===== src/rtl/apb_arbiter_2to1.sv =====
// apb_arbiter_2to1: round-robin 2:1 APB arbiter, grant held for a whole
// transfer, optional PREADY timeout that force-completes a hung access.
module apb_arbiter_2to1 #(
    parameter int                ADDR_W   = 8,
    parameter int                DATA_W   = 8,
    parameter int                TIMEOUT  = 0,
    parameter logic [DATA_W-1:0] ERR_DATA = {DATA_W{1'b1}}
) (
    input  logic              CLK,
    input  logic              RST,
    input  logic              S0_PSEL,
    input  logic              S0_PENABLE,
    input  logic              S0_PWRITE,
    input  logic [ADDR_W-1:0] S0_PADDR,
    input  logic [DATA_W-1:0] S0_PWDATA,
    output logic [DATA_W-1:0] S0_PRDATA,
    output logic              S0_PREADY,
    input  logic              S1_PSEL,
    input  logic              S1_PENABLE,
    input  logic              S1_PWRITE,
    input  logic [ADDR_W-1:0] S1_PADDR,
    input  logic [DATA_W-1:0] S1_PWDATA,
    output logic [DATA_W-1:0] S1_PRDATA,
    output logic              S1_PREADY,
    output logic              PSEL,
    output logic              PENABLE,
    output logic              PWRITE,
    output logic [ADDR_W-1:0] PADDR,
    output logic [DATA_W-1:0] PWDATA,
    input  logic [DATA_W-1:0] PRDATA,
    input  logic              PREADY,
    output logic [1:0]        GRANT,
    output logic              TIMEOUT_PULSE
);

    typedef enum logic [1:0] {
        ST_IDLE,
        ST_SETUP,
        ST_ACCESS
    } state_t;

    state_t            r_state, w_state_nx;
    logic              r_ptr, w_ptr_nx;
    logic [1:0]        r_grant, w_grant_nx;
    logic              r_psel, w_psel_nx;
    logic              r_penable, w_penable_nx;
    logic              r_pwrite, w_pwrite_nx;
    logic [ADDR_W-1:0] r_paddr, w_paddr_nx;
    logic [DATA_W-1:0] r_pwdata, w_pwdata_nx;

    logic              w_pick1;
    logic              w_expire;
    logic              w_done;
    logic [DATA_W-1:0] w_rdata;
    logic              w_unused;

    // Either APB phase counts as a request; the enables carry no extra info
    assign w_unused = &{1'b0, S0_PENABLE, S1_PENABLE};

    // r_ptr=1 means S1 wins a tie
    assign w_pick1 = S1_PSEL && (!S0_PSEL || r_ptr);
    assign w_done  = (r_state == ST_ACCESS) && (PREADY || w_expire);
    assign w_rdata = PREADY ? PRDATA : ERR_DATA;

    generate
        if (TIMEOUT > 0) begin : g_to
            localparam int CNT_W = $clog2(TIMEOUT + 1);
            logic [CNT_W-1:0] r_cnt;

            assign w_expire = (r_state == ST_ACCESS) && !PREADY &&
                              (r_cnt == CNT_W'(TIMEOUT));

            always_ff @(posedge CLK or posedge RST) begin
                if (RST)
                    r_cnt <= '0;
                else if (r_state != ST_ACCESS)
                    r_cnt <= '0;
                else if (!PREADY && !w_expire)
                    r_cnt <= r_cnt + 1'b1;
            end
        end else begin : g_no_to
            assign w_expire = 1'b0;
        end
    endgenerate

    always_ff @(posedge CLK or posedge RST) begin
        if (RST) begin
            r_state   <= ST_IDLE;
            r_ptr     <= 1'b0;
            r_grant   <= 2'b00;
            r_psel    <= 1'b0;
            r_penable <= 1'b0;
            r_pwrite  <= 1'b0;
            r_paddr   <= '0;
            r_pwdata  <= '0;
        end else begin
            r_state   <= w_state_nx;
            r_ptr     <= w_ptr_nx;
            r_grant   <= w_grant_nx;
            r_psel    <= w_psel_nx;
            r_penable <= w_penable_nx;
            r_pwrite  <= w_pwrite_nx;
            r_paddr   <= w_paddr_nx;
            r_pwdata  <= w_pwdata_nx;
        end
    end

    always_comb begin
        w_state_nx   = r_state;
        w_ptr_nx     = r_ptr;
        w_grant_nx   = r_grant;
        w_psel_nx    = r_psel;
        w_penable_nx = r_penable;
        w_pwrite_nx  = r_pwrite;
        w_paddr_nx   = r_paddr;
        w_pwdata_nx  = r_pwdata;
        unique case (r_state)
            ST_IDLE: begin
                if (S0_PSEL || S1_PSEL) begin
                    w_grant_nx   = w_pick1 ? 2'b10 : 2'b01;
                    w_pwrite_nx  = w_pick1 ? S1_PWRITE : S0_PWRITE;
                    w_paddr_nx   = w_pick1 ? S1_PADDR : S0_PADDR;
                    w_pwdata_nx  = w_pick1 ? S1_PWDATA : S0_PWDATA;
                    w_psel_nx    = 1'b1;
                    w_penable_nx = 1'b0;
                    w_state_nx   = ST_SETUP;
                end
            end
            ST_SETUP: begin
                w_penable_nx = 1'b1;
                w_state_nx   = ST_ACCESS;
            end
            ST_ACCESS: begin
                if (w_done) begin
                    w_psel_nx    = 1'b0;
                    w_penable_nx = 1'b0;
                    w_grant_nx   = 2'b00;
                    w_ptr_nx     = r_grant[0];
                    w_state_nx   = ST_IDLE;
                end
            end
            default: w_state_nx = ST_IDLE;
        endcase
    end

    assign PSEL          = r_psel;
    assign PENABLE       = r_penable;
    assign PWRITE        = r_pwrite;
    assign PADDR         = r_paddr;
    assign PWDATA        = r_pwdata;
    assign GRANT         = r_grant;
    assign TIMEOUT_PULSE = w_expire;

    assign S0_PREADY = w_done && r_grant[0];
    assign S1_PREADY = w_done && r_grant[1];
    assign S0_PRDATA = S0_PREADY ? w_rdata : '0;
    assign S1_PRDATA = S1_PREADY ? w_rdata : '0;

endmodule


===== config.mk =====
export PLATFORM = asap7
export DESIGN_NAME = apb_arbiter_2to1
export DESIGN_NICKNAME = d
export VERILOG_FILES = /design/src/rtl/apb_arbiter_2to1.sv
export SDC_FILE = /design/constraint.sdc
export NUM_CORES = 1
export LEC_CHECK = 0
export BUFFER_PORTS_ARGS = -buffer_cell BUFx2_ASAP7_75t_R
export CAP_MARGIN = 20
export CORE_MARGIN = 1.2
export CORE_UTILIZATION = 25
export CORNER = BC
export CTS_CLUSTER_DIAMETER = 5
export DETAILED_ROUTE_END_ITERATION = 12
export GPL_TIMING_DRIVEN = 1
export PLACE_DENSITY_LB_ADDON = 0.1
export SLEW_MARGIN = 40
export SYNTH_ARGS = -nofsm -noshare
export SYNTH_HDL_FRONTEND = slang
export SYNTH_SLANG_ARGS = --single-unit
export TNS_END_PERCENT = 100

===== constraint.sdc =====
# times in ps, capacitances in fF
create_clock -name CLK -period 310 [get_ports CLK]
set_clock_uncertainty 20 [all_clocks]
set_input_delay 62 -clock CLK [delete_from_list [all_inputs] [get_ports CLK]]
set_output_delay 62 -clock CLK [all_outputs]
set_load 1 [all_outputs]

== Yosys cells after proc, flatten, opt, wreduce, memory -nomap -nowiden ==
Cells that the tools add are included.

* Register bits: 24
* Input port bits: 49
* Output and inout bits: 40
* Word-level logic and storage cells: 44

* Equality and inequality tests: 4
* Mux-type cells: 17
* Reduce and logical (&&, ||, !) cells: 15

{| class="wikitable"
|+ Operator list
! cell !! number
|-
| 2-to-1 mux 8 bit || 5
|-
| 2-to-1 mux 2 bit || 4
|-
| one-hot mux 2 bit (3 select lines) || 1
|-
| AND reduction 2 bit || 3
|-
| AND reduction 3 bit || 2
|-
| logical AND 1 bit || 4
|-
| 2-to-1 mux 1 bit || 4
|-
| inequality test 2 bit, second input constant || 2
|-
| one-hot mux 2 bit (2 select lines) || 1
|-
| one-hot mux 1 bit (3 select lines) || 1
|-
| nonzero test 3 bit || 1
|-
| == test 2 x 1 -> 1 bit, second input constant || 1
|-
| == test 2 bit, second input constant || 1
|-
| zero test 2 bit || 1
|-
| logical OR 1 bit || 2
|-
| one-hot mux 1 bit (2 select lines) || 1
|-
| nonzero test 2 bit || 1
|-
| zero test 1 bit || 1
|}

== Logic depth before layout (Yosys ltp) ==
Gate-level depths: netlist of the first run.

* Word-level depth: 6
* Gate-level depth with buffers: 5
* Gate-level depth less buffers: 4

== Least setup slack after synthesis of the first run ==
No wires, ideal clock.

* Kind: register -> output
* Start point: reg r_state[1]
* End point: out S0_PRDATA[0]
* Arrival time: 124.7 ps
* Data required time: 228.0 ps
* Setup slack: 103.3 ps
* Cell stages (with the launch flop): 5
* Path buffers: 1
* Cells stage by stage: DFFASRHQNx1 INVx1 AND4x1 BUFx2 AND2x2

* Longest elaborated chain between the ends: 4

{| class="wikitable"
|+ Ends and longest elaborated chain
! element !! RTL line !! text
|-
| start, declared || 42 || <nowiki>state_t r_state, w_state_nx;</nowiki>
|-
| start signal, assigned || 97 || <nowiki>r_state <= w_state_nx;</nowiki>
|-
| == test 2 bit || 62 || <nowiki>assign w_done = (r_state == ST_ACCESS) && (PREADY || w_expire);</nowiki>
|-
| logical AND 1 bit || 62 ||
|-
| logical AND 1 bit || 154 || <nowiki>assign S0_PREADY = w_done && r_grant[0];</nowiki>
|-
| net S0_PREADY || 17 || <nowiki>output logic S0_PREADY,</nowiki>
|-
| 2-to-1 mux 8 bit || 156 || <nowiki>assign S0_PRDATA = S0_PREADY ? w_rdata : '0;</nowiki>
|-
| end, declared || 16 || <nowiki>output logic [DATA_W-1:0] S0_PRDATA,</nowiki>
|}

The timed path passes the listed nets, and every way through them passes these cells.

== Final worst setup path of the first run ==
* Start point: reg r_state[1]
* End point: out S0_PRDATA[0]

* Longest elaborated chain between the ends: 4

{| class="wikitable"
|+ Ends and longest elaborated chain
! element !! RTL line
|-
| == test 2 bit || 62
|-
| logical AND 1 bit || 62
|-
| logical AND 1 bit || 154
|-
| 2-to-1 mux 8 bit || 156
|}

Every way passes these cells.

==> results.json, run 1 <==
{
  "start_kind": "flip-flop",
  "finalSetupTns_ps": 0,
  "pwr-share-seq_pct": 38.1,
  "final_common_cell": "BUFx2",
  "synth.avg_cell_area_um2": 0.154,
  "cts_buffers": 3,
  "grt_setup_unrepaired": "no",
  "synth_area_leaders": "DFFASRHQNx1 53%, AO222x2 17%, AND2x2 8.1%, INVx1 7.1%, BUFx2 2.5%",
  "regArea_um2": 9.10,
  "dp_hpwl_um": 363,
  "nFillCells": 359,
  "tightest_slew_ps": 149,
  "holdBufCountCts": 0,
  "cts_sinks": 24,
  "cp-end-kind": "output port",
  "layout_min_cycle_time_ps": 272,
  "clk_root_buffer_cell": "BUFx2",
  "vdd_ir_drop_max_mv": 2.86,
  "antennaDiodeCount": 0,
  "slew_headroom_pct": 53.5,
  "io_buffers": 85,
  "grt_pass1_wl_um": 707,
  "p_int_uw": 384,
  "die_area_um2": 115,
  "firstDrtPassIters": 4,
  "yosysTopAreaCell": "DFFASRHQNx1",
  "grt_max_degree": 25,
  "htree_levels": 1,
  "num_rows": 30,
  "max_freq_mhz": 3670,
  "antenna_left": 0,
  "worstPathArrival_ps": 190,
  "cts_buffer_depth": 2,
  "yosys.area.top_type_share_pct": 52.7,
  "grt.overflow.total": 0,
  "drc": 0,
  "fin_crit_sh_pct": 87.9,
  "grt_usage_pct": 4.87,
  "initial_utilization_pct": 25.8,
  "hold_viol_final": 0,
  "path_clk_slew_ps": 29,
  "clock_latency_ps": 36,
  "syn_inst": 112,
  "synth-seq-cells": 24,
  "cap_violations": 0,
  "ios": 89,
  "power_switching_uw": 189,
  "yosys.cell_types.count": 19,
  "final_cell_mix": "88 x BUFx2, 28 x INVx1, 24 x DFFASRHQNx1, 24 x TIEHIx1, 17 x AO222x2",
  "crit_required_ps": 228,
  "die_x_um": 10.7,
  "drtIter0Drc": 61,
  "detail_route.wl_per_cell_um": 1.65,
  "layout-drive-gt1-share_pct": 58.3,
  "design.core.area_um2": 66.9,
  "seq_area_frac_synth_pct": 52.7,
  "synth_area_um2": 17.2,
  "die_y_um": 10.7,
  "cts_setup_buffers": 0,
  "outcome": "completed",
  "p_clk_share_pct": 11.0,
  "avgViaCountPerCell": 5.39,
  "layout.nets": 266,
  "r2r_slack_ps": 113,
  "yosys_warnings": 1,
  "hp-class": "in2reg",
  "power_frac_comb_pct": 50.9,
  "multi_input_area_um2": 6.11,
  "path_class": "reg2out",
  "dp.cells": 272,
  "cts.repair.resized": 0,
  "leakagePower_uw": 0.0115,
  "wirelength_um": 455,
  "gp_congestion": 0.507,
  "via_count": 1488,
  "areaGrowthSynthToFinish_pct": 50.0,
  "path_max_fanout": 10,
  "cts_tree": "built",
  "swShare_pct": 33.0,
  "fin_cells": 276,
  "power_per_cell_area_nw_per_um2": 22200,
  "setup_violations": 0,
  "slew_violations": 0,
  "utilization_pct": 38.6,
  "grt_pass1_vias": 1473
}
path summary, 6_finish.rpt:
path / from / end / depth (start not counted)
min in group asynchronous: RST / PWRITE$_DFFE_PP0P_ / 2
max reg2reg: r_state[0]$_DFFE_PP0P_ / PADDR[7]$_DFFE_PP0P_ / 3
max: r_state[1]$_DFFE_PP0P_ / S0_PRDATA[0] / 4
min: S1_PADDR[4] / PADDR[4]$_DFFE_PP0P_ / 2
max in group asynchronous: RST / PWDATA[5]$_DFFE_PP0P_ / 2
min reg2reg: PSEL$_DFFE_PP0P_ / PSEL$_DFFE_PP0P_ / 2
sequential cells by signal (all words and copies together), names as in the netlist:
name and flops:
PSEL 1, r_state 2, PWDATA 8, PADDR 8, r_ptr 1, PENABLE 1
PWRITE 1, GRANT 2
cell type report:
type / instances / area share (%)
multi-input combinational: 50 / 23.6
tie: 25 / 4.23
sequential: 24 / 35.2
timing repair buffer: 85 / 24.0
clock buffer: 4 / 1.52
inverter: 28 / 4.74
tap: 60 / 6.76
layer usage:
| metal | vias up | GRT usage [%] | routed length (µm) |
|---|---|---|---|
| M3 | 119 | 7.58 | 167 |
| M5 | 0 | 2.23 | 28 |
| M4 | 32 | 3.44 | 68 |
| M1 | 571 | - | - |
| M6 | 0 | 0 | 0 |
| M7 | - | 0 | 0 |
| M2 | 766 | 11.1 | 191 |
cells in the mapped netlist, drive strengths merged:
cell type / n
NAND2: 1
AO32: 1
AO21: 4
TIELO: 1
AND4: 2
AO33: 1
OAI21: 1
DFFASRHQN: 24
AND3: 3
INV: 28
OR3: 1
BUF: 8
AO222: 17
AND2: 17
OA21: 1
OA211: 1
TIEHI: 1
kinds of logic (layout without fill, tap and decap cells):
| logic type | count (synthesis) | count (layout) | share of synthesized area [%] |
|---|---|---|---|
| DFF | 24 | 24 | 52.7 |
| AOI/OAI and AO/OA | 26 | 26 | 22.7 |
| and+or+nand+nor | 24 | 24 | 12.7 |
| buffers and inverters | 36 | 117 | 11.3 |
| other | 2 | 25 | 0.507 |
per-stage QoR:
stage / power [µW] / cell area, µm² / worst slack [ps] / hold slack, ps
2_1_floorplan: 435 / 18.3 / 103 / 28.8
3_3_place_gp: 520 / 25.5 / 74.3 / 28.0
3_5_place_dp: 519 / 25.5 / 74.7 / 28.6
4_1_cts: 580 / 25.9 / 36.6 / 16.6
5_1_grt: 600 / 25.9 / 27.6 / 14.5
6_report: 573 / 25.9 / 37.5 / 17.5
power groups by stage:
stage | clock network, µW | logic, µW | registers (µW)
floorplan | 0 | 215 | 220
global route | 68.1 | 310 | 222
global placement | 0 | 298 | 223
finish | 62.9 | 292 | 219
detailed placement | 0 | 296 | 223
CTS | 64.4 | 297 | 219
worst max-delay path, cell delays in order, from the launching register on:
cell and delay, ps:
DFFASRHQNx1 57, INVx1 17, AND4x1 43, AND2x2 22
BUFx2 13
(Power assumes the default switching activity.)
==> inputs of run 2 (changes only) <==
ABC_AREA = 1   (was default)
==> run 2 against run 1 <==
Die area grew 22%. Register-to-register slack is essentially flat. Critical path depth grew 1. Via count grew 18%. Count of clock-buffer cells in the layout is the same. Non-clock buffer count grew 3. Final cell count grew 24%. Global-route usage grew 0.089 points. Sequential share of layout area shrank 6.0 points. Combinational power grew 35%. Critical path type unchanged.
==> results.json, run 2 <==
{
  "grt_pass1_vias": 1759,
  "die_y_um": 11.8,
  "antennaDiodeCount": 0,
  "die_x_um": 11.8,
  "io_buffers": 85,
  "cp-end-kind": "output port",
  "hp-class": "in2reg",
  "setup_violations": 0,
  "cts_buffer_depth": 2,
  "yosysTopAreaCell": "DFFASRHQNx1",
  "seq_area_frac_synth_pct": 40.9,
  "layout_min_cycle_time_ps": 282,
  "r2r_slack_ps": 112,
  "cap_violations": 0,
  "via_count": 1752,
  "path_clk_slew_ps": 33,
  "regArea_um2": 9.10,
  "utilization_pct": 36.4,
  "syn_inst": 167,
  "fin_crit_sh_pct": 90.9,
  "yosys_warnings": 1,
  "outcome": "completed",
  "avgViaCountPerCell": 5.11,
  "drc": 0,
  "gp_congestion": 0.546,
  "num_rows": 34,
  "synth-seq-cells": 24,
  "reg2regPathDepth": 5,
  "top_usage_layer": "M2",
  "holdPathEnd": "PADDR[1]$_DFFE_PP0P_",
  "die_area_um2": 140,
  "ios": 89,
  "firstDrtPassIters": 2,
  "nFillCells": 481,
  "use_m3_pct": 8.75,
  "dp.cells": 339,
  "synth_area_leaders": "DFFASRHQNx1 41%, OAI21x1 19%, NAND2x1 7.9%, NOR2x1 7.5%, AND2x2 6.3%",
  "holdBufCountCts": 0,
  "final_cell_mix": "88 x BUFx2, 37 x OAI21x1, 28 x INVx1",
  "r2r_end": "GRANT[1]$_DFFE_PP0P_",
  "path_max_fanout": 10,
  "htree_levels": 1,
  "crit_required_ps": 228,
  "holdPathStages": 3,
  "grt_setup_unrepaired": "no",
  "layout.nets": 325,
  "cts_setup_buffers": 0,
  "layout-drive-gt1-share_pct": 42.5,
  "cts_sinks": 24,
  "r2r-start": "r_state[0]$_DFFE_PP0P_",
  "grt_max_degree": 25,
  "cts_buffers": 3,
  "yosys.cell_types.count": 22,
  "min_from": "S1_PADDR[1]",
  "grt_usage_pct": 4.96,
  "detail_route.wl_per_cell_um": 1.62,
  "fin_cells": 343,
  "synth.avg_cell_area_um2": 0.133,
  "ys_async_sr_fraction_pct": 100,
  "final_common_cell": "BUFx2",
  "power_per_cell_area_nw_per_um2": 22200,
  "max_freq_mhz": 3550,
  "drtIter0Drc": 44,
  "hold_viol_final": 0,
  "clk_root_buffer_cell": "BUFx2",
  "use_m2_pct": 10.7,
  "tightest_slew_ps": 157,
  "synth_common_cells": "37 x OAI21x1, 28 x INVx1, 24 x DFFASRHQNx1, 20 x NAND2x1, 19 x NOR2x1",
  "antenna_left": 0,
  "dp_hpwl_um": 432,
  "leakagePower_uw": 0.0146,
  "synthMostInstantiatedCell": "OAI21x1",
  "areaGrowthSynthToFinish_pct": 40.6,
  "grt.overflow.total": 0,
  "cts.repair.resized": 0,
  "vdd_ir_drop_max_mv": 3.56,
  "grt_use_m4_pct": 2.46,
  "slew_violations": 0,
  "synth_area_um2": 22.2,
  "worstPathArrival_ps": 200,
  "initial_utilization_pct": 25.9,
  "synth_ff_type": "DFFASRHQNx1",
  "design.core.area_um2": 85.8,
  "wirelength_um": 556,
  "clock_latency_ps": 37,
  "grt_pass1_wl_um": 868,
  "finalSetupTns_ps": 0,
  "cts_tree": "built",
  "start_kind": "flip-flop",
  "multi_input_area_um2": 10.7,
  "path_class": "reg2out",
  "slew_headroom_pct": 51.0,
  "yosys.area.top_type_share_pct": 40.9
}
-- run 2: cell families (layout without fill, tap and decap cells) --
family,after synthesis,after routing,share of synthesized area (%)
and+or+nand+nor,62,62,26.9
DFF,24,24,40.9
buffers and inverters,38,123,10.6
AOI/OAI and AO/OA,41,41,21.1
other,2,25,0.394
-- run 2: how the worst max path moves through the flow --
stage,cells past startpoint,to,start,slack [ps]
4_1_cts,5,S0_PRDATA[0],r_state[1]$_DFFE_PP0P_,27
3_3_place_gp,5,S0_PRDATA[0],PREADY,68
6_report,5,S0_PRDATA[0],r_state[1]$_DFFE_PP0P_,28
3_5_place_dp,5,S0_PRDATA[0],PREADY,67
2_1_floorplan,4,S0_PRDATA[0],r_state[1]$_DFFE_PP0P_,95
5_1_grt,5,S0_PRDATA[0],r_state[1]$_DFFE_PP0P_,17
-- run 2: area by class of cell --
type | count | area share [%]
repair buffers | 88 | 20.9
clock buffers | 4 | 1.26
flip-flops and latches | 24 | 29.1
well taps | 68 | 6.35
inverters | 31 | 4.72
tie cells | 25 | 3.50
multi-input cells | 103 | 34.2
-- run 2: worst max-delay path, cell delays in order, from the launching register on --
cell         delay, ps
DFFASRHQNx1         58
INVx1               20
NAND3x2             24
NOR2x2              23
AND2x2              21
BUFx2               14
-- run 2: power by group --
group          total, µW  switching (µW)  internal [µW]
clock network       65.9            38.1           27.8
logic                394             233            161
registers            235            32.2            202
-- run 2: routing by layer --
metal / routed length, µm / up-vias
M5: 52 / 0
M1: - / 694
M3: 233 / 108
M4: 53 / 61
M7: 0 / -
M2: 217 / 889
M6: 0 / 0
-- run 2: metrics by stage --
step                worst slack [ps]  hold WS (ps)  power [µW]  instance area [µm²]
finish                          28.3          13.3         694                 31.2
global route                    16.7          12.4         727                 31.2
CTS                             27.1          13.4         703                 31.2
detailed placement              67.5          19.9         639                 30.8
global placement                67.6          20.0         639                 30.8
floorplan                       95.4          18.5         541                 23.2
